==> src/rtl/pipelined_rca.sv <==
// Pipelined ripple-carry add/subtract with a valid/ready handshake.
// Rank 0 registers the effective operands (A, B' = Sub ? ~B : B, c0).
// Ranks 1..STAGES each ripple one SEG-bit segment using the carry from the
// previous rank, so latency is STAGES cycles from acceptance to out_valid.
// A single global advance signal stalls every rank together.
// Ports:
//   clk, rst              clock, asynchronous active-high reset
//   in_valid / in_ready   operand beat handshake
//   A, B, Cin, Sub        operands, carry-in (add only), subtract select
//   out_valid / out_ready result beat handshake
//   Sum                   WIDTH+1-bit result, Sum[WIDTH] = carry-out
//   Ovf                   signed overflow of the WIDTH-bit result
module pipelined_rca #(
  parameter int unsigned WIDTH  = 16,
  parameter int unsigned STAGES = 4
) (
  input  logic             clk,
  input  logic             rst,
  input  logic             in_valid,
  output logic             in_ready,
  input  logic [WIDTH-1:0] A,
  input  logic [WIDTH-1:0] B,
  input  logic             Cin,
  input  logic             Sub,
  output logic             out_valid,
  input  logic             out_ready,
  output logic [WIDTH:0]   Sum,
  output logic             Ovf
);

  localparam int unsigned SEG = WIDTH / STAGES;
  localparam int unsigned NR  = STAGES + 1;

  logic [NR-1:0]    valid_q, valid_d;
  logic [NR-1:0]    carry_q, carry_d;
  logic [WIDTH-1:0] a_q [NR];
  logic [WIDTH-1:0] a_d [NR];
  logic [WIDTH-1:0] b_q [NR];
  logic [WIDTH-1:0] b_d [NR];
  logic [WIDTH-1:0] s_q [NR];
  logic [WIDTH-1:0] s_d [NR];
  logic             ovf_q, ovf_d;
  logic             live_q;
  logic             adv_c;

  // Next-state for all ranks; everything holds unless the pipe advances.
  always_comb begin : next_state
    logic [WIDTH-1:0] pa, pb, ps;
    logic             cy;
    int unsigned      idx;
    adv_c   = out_ready | ~valid_q[NR-1];
    valid_d = valid_q;
    carry_d = carry_q;
    a_d     = a_q;
    b_d     = b_q;
    s_d     = s_q;
    ovf_d   = ovf_q;
    pa      = '0;
    pb      = '0;
    ps      = '0;
    cy      = 1'b0;
    idx     = 0;
    if (adv_c) begin
      // Operand rank; live_q keeps the block closed until one edge after reset.
      valid_d[0] = in_valid & live_q;
      if (in_valid & live_q) begin
        a_d[0]     = A;
        b_d[0]     = Sub ? ~B : B;
        s_d[0]     = '0;
        carry_d[0] = Sub | Cin;
      end
      // Rank k ripples segment k-1 through one full adder per bit.
      for (int unsigned k = 1; k < NR; k++) begin
        pa = a_q[k-1];
        pb = b_q[k-1];
        ps = s_q[k-1];
        cy = carry_q[k-1];
        for (int unsigned i = 0; i < SEG; i++) begin
          idx     = (k - 1) * SEG + i;
          ps[idx] = pa[idx] ^ pb[idx] ^ cy;
          cy      = (pa[idx] & pb[idx]) | (cy & (pa[idx] ^ pb[idx]));
        end
        valid_d[k] = valid_q[k-1];
        // Data only moves with a valid beat, so bubbles leave Sum untouched.
        if (valid_q[k-1]) begin
          a_d[k]     = pa;
          b_d[k]     = pb;
          s_d[k]     = ps;
          carry_d[k] = cy;
        end
      end
      // Overflow needs the finished sign bit, so it is formed in the last rank.
      if (valid_q[NR-2]) begin
        ovf_d = (a_q[NR-2][WIDTH-1] == b_q[NR-2][WIDTH-1]) &&
                (s_d[NR-1][WIDTH-1] != a_q[NR-2][WIDTH-1]);
      end
    end
  end

  // Pipeline registers.
  always_ff @(posedge clk or posedge rst) begin
    if (rst) begin
      valid_q <= '0;
      carry_q <= '0;
      ovf_q   <= 1'b0;
      live_q  <= 1'b0;
      for (int unsigned k = 0; k < NR; k++) begin
        a_q[k] <= '0;
        b_q[k] <= '0;
        s_q[k] <= '0;
      end
    end else begin
      valid_q <= valid_d;
      carry_q <= carry_d;
      ovf_q   <= ovf_d;
      live_q  <= 1'b1;
      for (int unsigned k = 0; k < NR; k++) begin
        a_q[k] <= a_d[k];
        b_q[k] <= b_d[k];
        s_q[k] <= s_d[k];
      end
    end
  end

  assign in_ready  = adv_c & live_q;
  assign out_valid = valid_q[NR-1];
  assign Sum       = {carry_q[NR-1], s_q[NR-1]};
  assign Ovf       = ovf_q;

endmodule
==> config.mk <==
export PLATFORM = asap7
export DESIGN_NAME = pipelined_rca
export DESIGN_NICKNAME = d
export VERILOG_FILES = /design/src/rtl/pipelined_rca.sv
export SDC_FILE = /design/constraint.sdc
export NUM_CORES = 1
export LEC_CHECK = 0
export CAP_MARGIN = 20
export CORE_ASPECT_RATIO = 0.7
export CORE_MARGIN = 1
export CORE_UTILIZATION = 63
export CORNER = BC
export DETAILED_ROUTE_END_ITERATION = 16
export DONT_BUFFER_PORTS = 1
export PLACE_DENSITY = 0.81
export SLEW_MARGIN = 20
export SYNTH_ARGS = -nofsm -noshare
export SYNTH_HDL_FRONTEND = slang
export SYNTH_SLANG_ARGS = --single-unit
==> constraint.sdc <==
# times in ps, capacitances in fF
create_clock -name clk -period 420 [get_ports clk]
set_clock_uncertainty 15 [all_clocks]
set_input_delay 84 -clock clk [delete_from_list [all_inputs] [get_ports clk]]
set_output_delay 84 -clock clk [all_outputs]
set_load 1 [all_outputs]
* After elaboration in Yosys (flattened, before gate mapping)
Index checks and enable logic that the tools add are counted.
** Operators by class
- Reductions and logical operators :: 7
- Equality and inequality tests :: 3
- Bitwise gates (word level) :: 86
- Mux-type cells :: 3
** Operator list (count)
- two-way mux 16 bit :: 3
- bitwise AND 1 bit :: 34
- XOR 1 bit :: 32
- bitwise OR 1 bit :: 18
- NOT 16 bit :: 1
- AND reduction 2 bit :: 6
- != test 2 bit, second input constant :: 1
- == test 1 bit :: 1
- logical AND 1 bit :: 1
- != test 1 bit :: 1
- NOT 1 bit :: 1
** Storage, ports and cells
- Word-level logic and storage cells :: 120
- Bits of input ports :: 38
- Output and inout port bits :: 20
- Register bits after elaboration :: 180

* Longest topological paths before layout
Gate-level depths: netlist of run 1.
- Depth in word-level cells :: 12
- Depth in mapped cells :: 10
- Gate-level depth less buffers :: 10

* Worst setup path after synthesis of run 1
OpenSTA, ideal clock, no wires.
- Path kind :: register -> register
- Start :: register a_q[28] (netlist bit)
- End :: register ovf_q, in the netlist Ovf
- Data required time :: 390.3 ps
- Buffers on the path :: 0
- Cell stages (with the launch flop) :: 11
- Data arrival time :: 221.6 ps
- Setup slack :: 168.7 ps
- Clock period less this slack :: 251.3 ps
- Setup time :: 14.7 ps
- Path through :: DFFASRHQNx1 > INVx1 > FAx1 > FAx1 > INVx1 > FAx1 > FAx1 > INVx1 > AND3x1 > OA21x2 > AO21x1
** Between the ends
- Longest elaborated chain between the ends :: 12
- Elaborated cells on any way between the ends :: 13
** RTL lines
- start: declaration :: RTL line 36 : logic [WIDTH-1:0] a_q [NR];
- start signal: indexed assignment :: RTL line 118 : a_q[k] <= a_d[k];
- XOR 1 bit :: RTL line 81 : cy = (pa[idx] & pb[idx]) | (cy & (pa[idx] ^ pb[idx]));
- bitwise AND 1 bit :: RTL line 81
- bitwise OR 1 bit (*) :: RTL line 81
- bitwise AND 1 bit (*) :: RTL line 81
- bitwise OR 1 bit (*) :: RTL line 81
- bitwise AND 1 bit (*) :: RTL line 81
- bitwise OR 1 bit (*) :: RTL line 81
- XOR 1 bit (*) :: RTL line 80 : ps[idx] = pa[idx] ^ pb[idx] ^ cy;
- two-way mux 16 bit (*) :: RTL line 85 : if (valid_q[k-1]) begin
- two-way mux 16 bit (*) :: RTL line 63 : if (adv_c) begin
- != test 1 bit (*) :: RTL line 95 : (s_d[NR-1][WIDTH-1] != a_q[NR-2][WIDTH-1]);
- logical AND 1 bit (*) :: RTL line 94 : ovf_d = (a_q[NR-2][WIDTH-1] == b_q[NR-2][WIDTH-1]) &&
- end signal: assignment :: RTL line 115 : ovf_q <= ovf_d;
- end: declaration :: RTL line 42 : logic ovf_q, ovf_d;
Mark *: on every way between the ends. The rest lies on a longest branch, timed or not. The select of a mux whose other input is x is not followed.
A chain may end at the register's enable or synchronous reset.

* Worst setup path after layout of run 1
- Start :: register carry_q[3]
- End :: register ovf_q, in the netlist Ovf
** Between the ends
- Longest elaborated chain between the ends :: 11
** RTL lines
- start: declaration :: RTL line 35 : logic [NR-1:0] carry_q, carry_d;
- start signal: assignment :: RTL line 114 : carry_q <= carry_d;
- bitwise AND 1 bit :: RTL line 81
- bitwise OR 1 bit :: RTL line 81
- bitwise AND 1 bit :: RTL line 81
- bitwise OR 1 bit :: RTL line 81
- bitwise AND 1 bit :: RTL line 81
- bitwise OR 1 bit :: RTL line 81
- XOR 1 bit :: RTL line 80
- two-way mux 16 bit :: RTL line 85
- two-way mux 16 bit :: RTL line 63
- != test 1 bit :: RTL line 95
- logical AND 1 bit :: RTL line 94
No other way between the ends. The select of a mux whose other input is x is not followed.

==> run metrics, run 1 <==
status=finished clean; Std-Cell Rows=36; Placed Instances=708; Core ar.=138.0 sq um; WL M2=464 microns; Logic pwr share=0.310; Yosys cell types=20; cell area after synthesis=89.89 sq um; fillcell total=682; H-tree Lvls=4; Post-synth top cells=132 x DFFASRHQNx1, 71 x NAND2x1, 71 x OA21x2, 64 x INVx1, 55 x AND2x2; GP Congestion=0.5576; Psw=664.4 uW; fmax=3775 MHz; HPWL after DPL=941.2 microns; Int Pwr=1.345 mW; hold depth=1; post-route ant nets=0; Worst Tran Pin Value=184.5 ps; yosys warns=1; leading area contributor after synthesis=DFFASRHQNx1; Final Setup Violations=0; final hold viol count=0; via count=4810; Sw Ratio=0.3306; CP Launch Type=flop; count leader, synth=DFFASRHQNx1; final-report max-slew violation count=0; reg-to-reg slack, setup=155 ps; vias in the first global route=4715; WL final=1320 microns; asr flop ratio synth=1.000; Crit-path slowest cell=FAx1; nets=709; # DRC=0; share of layout cells above drive strength 1=0.2819; crit path max fanout=2; Die Height=11.99 microns; Clk network pwr share=0.250; final cell count without fillers=739; number of detailed-route iterations in the first pass=3; I/O Pins=58; Hold Path End=a_q[64]; Hold Path Class=input pin to flop; Buffers on Ports=0; die area=195.2 sq um; Final Cycle Share=0.6307; # diodes=0; Synth Flop Type=DFFASRHQNx1; wire length on M3=689 microns; peak supply drop=5.601 mV; chip width=16.28 microns; CTS tree=built; Hold Startpoint=A[0]; Post-CTS Setup Repair Bufs=0; RSZ-0062 raised after global routing=false; CTS sink cnt=132; # Max-Cap Violations=0; Bufs and invs on worst path=3; Rel. slew slack=0.4233; CTS Hold Bufs=0; Total Power=2.010 mW; post-route minimum period=264.9 ps; DR iter-0 viols=157; max incr delay on CP=46 ps; WHS=9.875 ps; Clock Pin Slew Worst Setup and Hold Paths=12 ps; startpoint of the worst register-to-register path=carry_q[3]; first-pass GRT wire length=2228 microns; Pleak=49.58 nW; Max Buffers Root-to-Sink=2; Synth area leaders=DFFASRHQNx1 56%, OA21x2 8.1%, NAND2x1 6.9%, AOI21x1 6.7%, AND2x2 5.4%; cell chain of the critical path=INVx1 > FAx1 > FAx1 > INVx1 > FAx1 > FAx1 > INVx1 > AND3x1 > OA21x2 > AO21x1; Worst EP required=451 ps; critical path class=flop to flop; Post-CTS Resized=0; flop and latch count out of synthesis=132; Seq pwr share=0.440; WL/cell=1.786 microns; clock root cell=BUFx4; CP startpoint=carry_q[3]; Top cell by count, worst path=FAx1; pin count of the biggest net entering global routing=87; via/cell ratio=6.509; Synth top area share=0.5567; DR top layer=M5; CTS Buf Count=17; Mapped Cells=547; Post-Syn Area per Cell=0.1643 sq um; area grow syn2layout=10.04%; Critical R2R Capture=Ovf; gr usage total=0.08744; CP delay by family, top=adder cells; Worst-Skew Late Latency=61 ps; GRT overflow=0; Arr. time, crit path=296 ps; setup TNS=0 ps; starting density of the core=0.6511; crit end category=flop; M4 WL=114 microns; reg2reg path depth=10; power per standard cell area=20320 nW/um^2; sequential-to-total area share from yosys stat=0.5567
## per-stage QoR
step           worst slack, ps    util  area, sq um
2_1_floorplan            75.14       -        95.66
3_3_place_gp             148.1  0.6792        93.76
3_5_place_dp             143.5  0.6792        93.76
4_1_cts                  150.6  0.7165        98.91
5_1_grt                  142.5  0.7165        98.91
6_report                 155.1  0.7165        98.91
## state kept, by name, indices dropped and copies added, names as in the netlist
| name | count |
|---|---|
| s_q | 24 |
| carry_q | 5 |
| a_q | 40 |
| valid_q | 5 |
| Sum | 16 |
| Ovf | 1 |
| b_q | 40 |
| live_q | 1 |
## cells in the final DEF (no fill, tap or decap)
| master | n |
|---|---|
| AND3x1 | 2 |
| OA21x2 | 71 |
| XOR2x2 | 16 |
| AOI21x1 | 52 |
| NAND2x1 | 71 |
| BUFx12 | 4 |
| OAI21x1 | 4 |
| AND2x2 | 55 |
| OR3x2 | 1 |
| OR3x1 | 2 |
| INVx3 | 5 |
| OR2x2 | 5 |
| TIEHIx1 | 133 |
| AO21x1 | 3 |
| BUFx3 | 1 |
| BUFx6f | 2 |
| NOR2x2 | 5 |
| FAx1 | 16 |
| BUFx4 | 1 |
| INVx4 | 4 |
| BUFx10 | 16 |
| DFFASRHQNx1 | 132 |
| NOR2x1 | 1 |
| INVx5 | 2 |
| INVx1 | 63 |
## logic make-up (layout without fill, tap and decap cells)
family                     Yosys count  in the layout  share of synthesized area
adders and majority gates           16             16                    0.03633
AOI/OAI and AO/OA                  130            130                     0.1562
xor gates and xnor gates            16             16                    0.02855
other                                1            133                  0.0004866
DFF                                132            132                     0.5567
buffers and inverters              110             98                    0.08029
and+or+nand+nor                    142            142                     0.1414
## how the worst max path moves through the flow
stage / end / slack [ps] / depth (start not counted)
3_3_place_gp: b_q[76] / 148 / 5
6_report: Ovf / 155 / 10
4_1_cts: Ovf / 151 / 10
3_5_place_dp: b_q[77] / 144 / 5
5_1_grt: Ovf / 143 / 10
2_1_floorplan: Ovf / 75 / 1
## routing by layer
metal  up-vias  track usage
M5           0      0.03220
M7           -            0
M2        2755       0.1962
M1        1726            -
M3         271       0.1737
M4          58      0.03038
M6           0            0
## power by group through the flow
| stage | clock (mW) | sequential (mW) | combinational (mW) |
|---|---|---|---|
| floorplan | 0 | 0.885 | 0.641 |
| global placement | 0 | 0.892 | 0.614 |
| detailed placement | 0 | 0.895 | 0.623 |
| CTS | 0.506 | 0.885 | 0.627 |
| global route | 0.522 | 0.893 | 0.658 |
| finish | 0.503 | 0.884 | 0.623 |
## cell type report
type                       instances  area (sq um)  area share
sequential                       132         50.04      0.5059
multi-input combinational        304         32.60      0.3296
tie                              133         5.817     0.05881
clock buffer                      21         4.301     0.04348
inverter                          64         2.829     0.02860
tap                               72         2.100     0.02123
clock inverter                    10        0.8456    0.008550
timing repair buffer               3        0.3791    0.003833
Note: power is estimated with default switching activity, not from simulation.
==> inputs of run 2 (changes only) <==
Clock period 420 ps to 250 ps, I/O delays scaled along.
==> run metrics, run 2 (synthesis results as in run 1) <==
nets=806; Hold Path Class=input pin to flop; WHS=4.676 ps; Worst EP required=283 ps; peak supply drop=9.225 mV; DR iter-0 viols=124; cell chain of the critical path=INVx2 > FAx1 > FAx1 > INVx1 > FAx1 > FAx1 > INVx1 > AND3x1 > OA21x2 > AO21x1; status=finished, violations left; vias in the first global route=5329; HPWL after DPL=947.4 microns; clock root cell=BUFx4; reg-to-reg slack, setup=-17 ps; die area=195.2 sq um; Bufs and invs on worst path=3; # DRC=0; post-route minimum period=267.4 ps; CTS tree=built; Hold Path End=carry_q[0]; CP startpoint=carry_q[3]; crit path max fanout=2; Final Setup Violations=2; CP delay by family, top=adder cells; via count=5238; first-pass GRT wire length=2431 microns; Hold Startpoint=Sub; Die Height=11.99 microns; gr usage total=0.09359; critical path class=flop to flop; final setup margin=-17.40 ps; pin count of the biggest net entering global routing=44; Top cell by count, worst path=FAx1; hold depth=3; starting density of the core=0.6511; Rel. slew slack=0.6542; GRT overflow=0; chip width=16.28 microns; CP Launch Type=flop; WL final=1411 microns; # diodes=0; CTS sink cnt=132; startpoint of the worst register-to-register path=carry_q[3]; via/cell ratio=6.266; Clock Pin Slew Worst Setup and Hold Paths=13 ps; Arr. time, crit path=300 ps; Std-Cell Rows=36; crit end category=flop; Worst Tran Pin Value=110.7 ps; setup TNS=-19.13 ps; area grow syn2layout=17.94%; GP Congestion=0.5554; post-route ant nets=0; WL/cell=1.688 microns; max incr delay on CP=48 ps; Crit-path slowest cell=FAx1; Buffers on Ports=0; H-tree Lvls=4; RSZ-0062 raised after global routing=true; Worst-Skew Late Latency=62 ps; I/O Pins=58; failing checks=setup timing; Final Cycle Share=1.070; CTS Buf Count=17; final hold viol count=0; share of layout cells above drive strength 1=0.3770; Largest regs=a_q: 40 flops, b_q: 40 flops, s_q: 24 flops; Pleak=54.24 nW; most common cell after layout, fill and taps aside=TIEHIx1; final-report max-slew violation count=0; fillcell total=618; fmax=3740 MHz; power per standard cell area=32320 nW/um^2; Critical R2R Capture=Ovf; Max Buffers Root-to-Sink=2; number of detailed-route iterations in the first pass=4; Core ar.=138.0 sq um; commonest non-fill, non-tap cells in the layout=133 x TIEHIx1, 132 x DFFASRHQNx1, 88 x BUFx2; reg2reg path depth=10; # Max-Cap Violations=0
[run 2: cell types whose count changed in the layout (fill, tap and decap cells not counted), sizes merged]
cell,before,now
BUF,24,120
INV,74,75
[run 2: final cells by class]
class                           count  area (sq um)  share of cell area
Tap cell                           72         2.100             0.01980
Tie cell                          133         5.817             0.05488
Timing Repair Buffer              100         7.698             0.07262
Clock inverter                     11        0.9331            0.008802
Clock buffer                       20         3.951             0.03727
Multi-Input combinational cell    304         32.60              0.3075
Sequential cell                   132         50.04              0.4720
Inverter                           64         2.872             0.02709
[run 2: metal layers]
metal	wire length, microns	GRT usage	vias to the layer above	share of wire
M1	-	-	1920	-
M2	485	0.2073	2984	0.34
M3	757	0.1953	277	0.54
M4	119	0.02978	57	0.084
M5	49	0.02742	0	0.035
M6	0	0	0	0
M7	0	0	-	0
[run 2: through the flow]
step	std cells	power, mW	instance area [sq um]	util	setup slack (ps)
global placement	715	2.541	94.49	0.6845	-6.269
finish	836	3.426	106.0	0.7680	-17.40
floorplan	679	2.556	95.67	-	-1.320
CTS	834	3.427	105.8	0.7666	-15.34
global route	836	3.534	106.0	0.7680	-27.33
detailed placement	715	2.564	94.49	0.6845	-14.85
[run 2: worst max-delay path by stage]
stage	end	slack, ps	cells after the start
3_5_place_dp	Ovf	-15	10
3_3_place_gp	Ovf	-6	10
6_report	Ovf	-17	10
2_1_floorplan	Ovf	-1	10
4_1_cts	Ovf	-15	10
5_1_grt	Ovf	-27	10
[run 2: power breakdown]
part | total (mW) | internal (mW) | switching (mW)
Clock | 0.803 | 0.464 | 0.339
Sequential | 1.48 | 1.27 | 0.217
Combinational | 1.14 | 0.549 | 0.590
[run 2: what timing repair did]
| item | in CTS | in global routing |
|---|---|---|
| setup endpoints to repair | 2 | 3 |
| hold buffers | 87 | 1 |
| gates resized for setup | 1 | 2 |
| setup buffers | 1 | 1 |
| hold endpoints to repair | 61 | 1 |
| pin swaps | 3 | 1 |
[run 2: worst reg2reg max path, delay by kind of cell, from the launching register on]
kind,cells,stage delay [ps]
AND/OR/NAND/NOR,1,19
flip-flops,1,42
adder cells (fa/ha/maj),4,112
AO/OA/AOI/OAI,2,26
buffers and inverters,3,41
==> inputs of run 3 (changes only) <==
--- a/config.mk
+++ b/config.mk
@@ -10,3 +10,3 @@
 export CORE_MARGIN = 1
-export CORE_UTILIZATION = 63
+export CORE_UTILIZATION = 45
 export CORNER = BC
@@ -14,3 +14,2 @@
 export DONT_BUFFER_PORTS = 1
-export PLACE_DENSITY = 0.81
 export SLEW_MARGIN = 20
==> constraint.sdc (replaced) <==
# times in ps, capacitances in fF
create_clock -name clk -period 250 [get_ports clk]
set_clock_uncertainty 15 [all_clocks]
set_input_delay 25 -clock clk [delete_from_list [all_inputs] [get_ports clk]]
set_output_delay 25 -clock clk [all_outputs]
set_load 1 [all_outputs]
==> run metrics, run 3 (synthesis results as in run 1) <==
setup TNS=-15.13 ps; Die Height=13.82 microns; pin count of the biggest net entering global routing=35; die area=261.2 sq um; first-pass GRT wire length=2534 microns; DR iter-0 viols=98; post-route ant nets=0; CTS sink cnt=132; failing checks=setup timing; fmax=3772 MHz; final hold viol count=0; critical path class=flop to flop; Top cell by count, worst path=FAx1; Crit-path slowest cell=FAx1; via count=5379; Max Buffers Root-to-Sink=2; RSZ-0062 raised after global routing=true; Std-Cell Rows=43; power per standard cell area=32650 nW/um^2; WL/cell=1.642 microns; WL M2=555 microns; starting density of the core=0.4595; H-tree Lvls=4; via/cell ratio=5.924; WL final=1491 microns; Core ar.=195.6 sq um; # Max-Cap Violations=0; HPWL after DPL=996 microns; CTS Buf Count=17; peak supply drop=10.47 mV; chip width=18.89 microns; vias in the first global route=5483; commonest non-fill, non-tap cells in the layout=144 x BUFx2, 133 x TIEHIx1, 132 x DFFASRHQNx1; cell chain of the critical path=INVx2 > FAx1 > FAx1 > INVx1 > FAx1 > FAx1 > BUFx3 > AND3x1 > OA21x2 > AO21x1; number of detailed-route iterations in the first pass=4; clock root cell=BUFx4; Buffers on Ports=0; wire length on M3=784 microns; Worst Tran Pin Value=130.9 ps; CTS tree=built; GRT overflow=0; area grow syn2layout=24.20%; nets=863; gr usage total=0.07425; post-route minimum period=265.1 ps; status=finished, violations left; most common cell after layout, fill and taps aside=BUFx2; Pleak=58.22 nW; Worst-Skew Late Latency=61 ps; fin area=111.6 sq um; # DRC=0; Rel. slew slack=0.5908; final setup margin=-15.13 ps; GP Congestion=0.5522; M4 WL=90 microns; Clock Pin Slew Worst Setup and Hold Paths=11 ps; share of layout cells above drive strength 1=0.4197; Arr. time, crit path=296 ps; final-report max-slew violation count=0; Final Setup Violations=1; CP Launch Type=flop; max incr delay on CP=45 ps; crit end category=flop; Hold Path Class=input pin to flop; I/O Pins=58; Placed Area=95.05 sq um; Largest regs=a_q: 40 flops, b_q: 40 flops, s_q: 24 flops; # diodes=0; crit path max fanout=2; Worst EP required=281 ps; Final Cycle Share=1.061
==> run 3: through the flow <==
stage	hold slack [ps]	cells	utilization	setup WS (ps)	power [mW]
3_3_place_gp	13.11	730	0.4859	-6.045	2.559
3_5_place_dp	12.32	730	0.4859	-11.63	2.574
5_1_grt	0.5891	908	0.5707	-22.99	3.770
2_1_floorplan	14.88	679	-	-1.320	2.556
6_report	3.104	908	0.5707	-15.13	3.645
4_1_cts	0.8231	906	0.5698	-12.34	3.649
==> run 3: per-layer routing <==
| layer | vias up | share of wire | global-route usage |
|---|---|---|---|
| M7 | - | 0 | 0 |
| M6 | 0 | 0 | 0 |
| M5 | 0 | 0.041 | 0.02634 |
| M4 | 58 | 0.060 | 0.02627 |
| M3 | 212 | 0.53 | 0.1527 |
| M2 | 3073 | 0.37 | 0.1594 |
| M1 | 2036 | - | - |
==> run 3: cell type report <==
cell class | count | area (sq um)
fillers | 953 | 83.97
flip-flops and latches | 132 | 50.04
multi-input cells | 304 | 32.60
repair buffers | 157 | 11.93
tie cells | 133 | 5.817
clock buffers | 28 | 5.584
inverters | 64 | 2.858
well taps | 86 | 2.508
clock inverters | 4 | 0.3062
==> run 3: critical path, delay by kind of cell, from the launching register on <==
kind	cells	cell delay, ps
adders and majority gates	4	105
AOI/OAI and AO/OA	2	27
and+or+nand+nor	1	17
buffers and inverters	3	42
DFF	1	43
==> run 3: final timing paths <==
| path | from | end | slack, ps | depth (start not counted) |
|---|---|---|---|---|
| worst max-delay path | a_q[28] | Ovf | -15 | 10 |
| worst min-delay path | Cin | carry_q[0] | 3 | 5 |
| worst max register to register | a_q[28] | Ovf | -15 | 10 |
| worst min register to register | a_q[46] | a_q[46] | 24 | 1 |
| max in group asynchronous | rst | b_q[54] | 172 | 5 |
| min in group asynchronous | rst | a_q[62] | 3 | 5 |
==> run 3: repair_timing <==
action                     4_1_cts  5_1_grt
gates resized for setup          1        1
setup buffers                    0        2
hold buffers                   144        0
hold endpoints to repair       162        0
setup endpoints to repair        1        2
==> run 3: power by group <==
part	switching (mW)	leakage, nW	internal (mW)	total (mW)
registers	0.215	16.4	1.27	1.48
logic	0.606	36.3	0.610	1.22
clock network	0.321	5.47	0.625	0.946
total	1.14	58.2	2.50	3.65
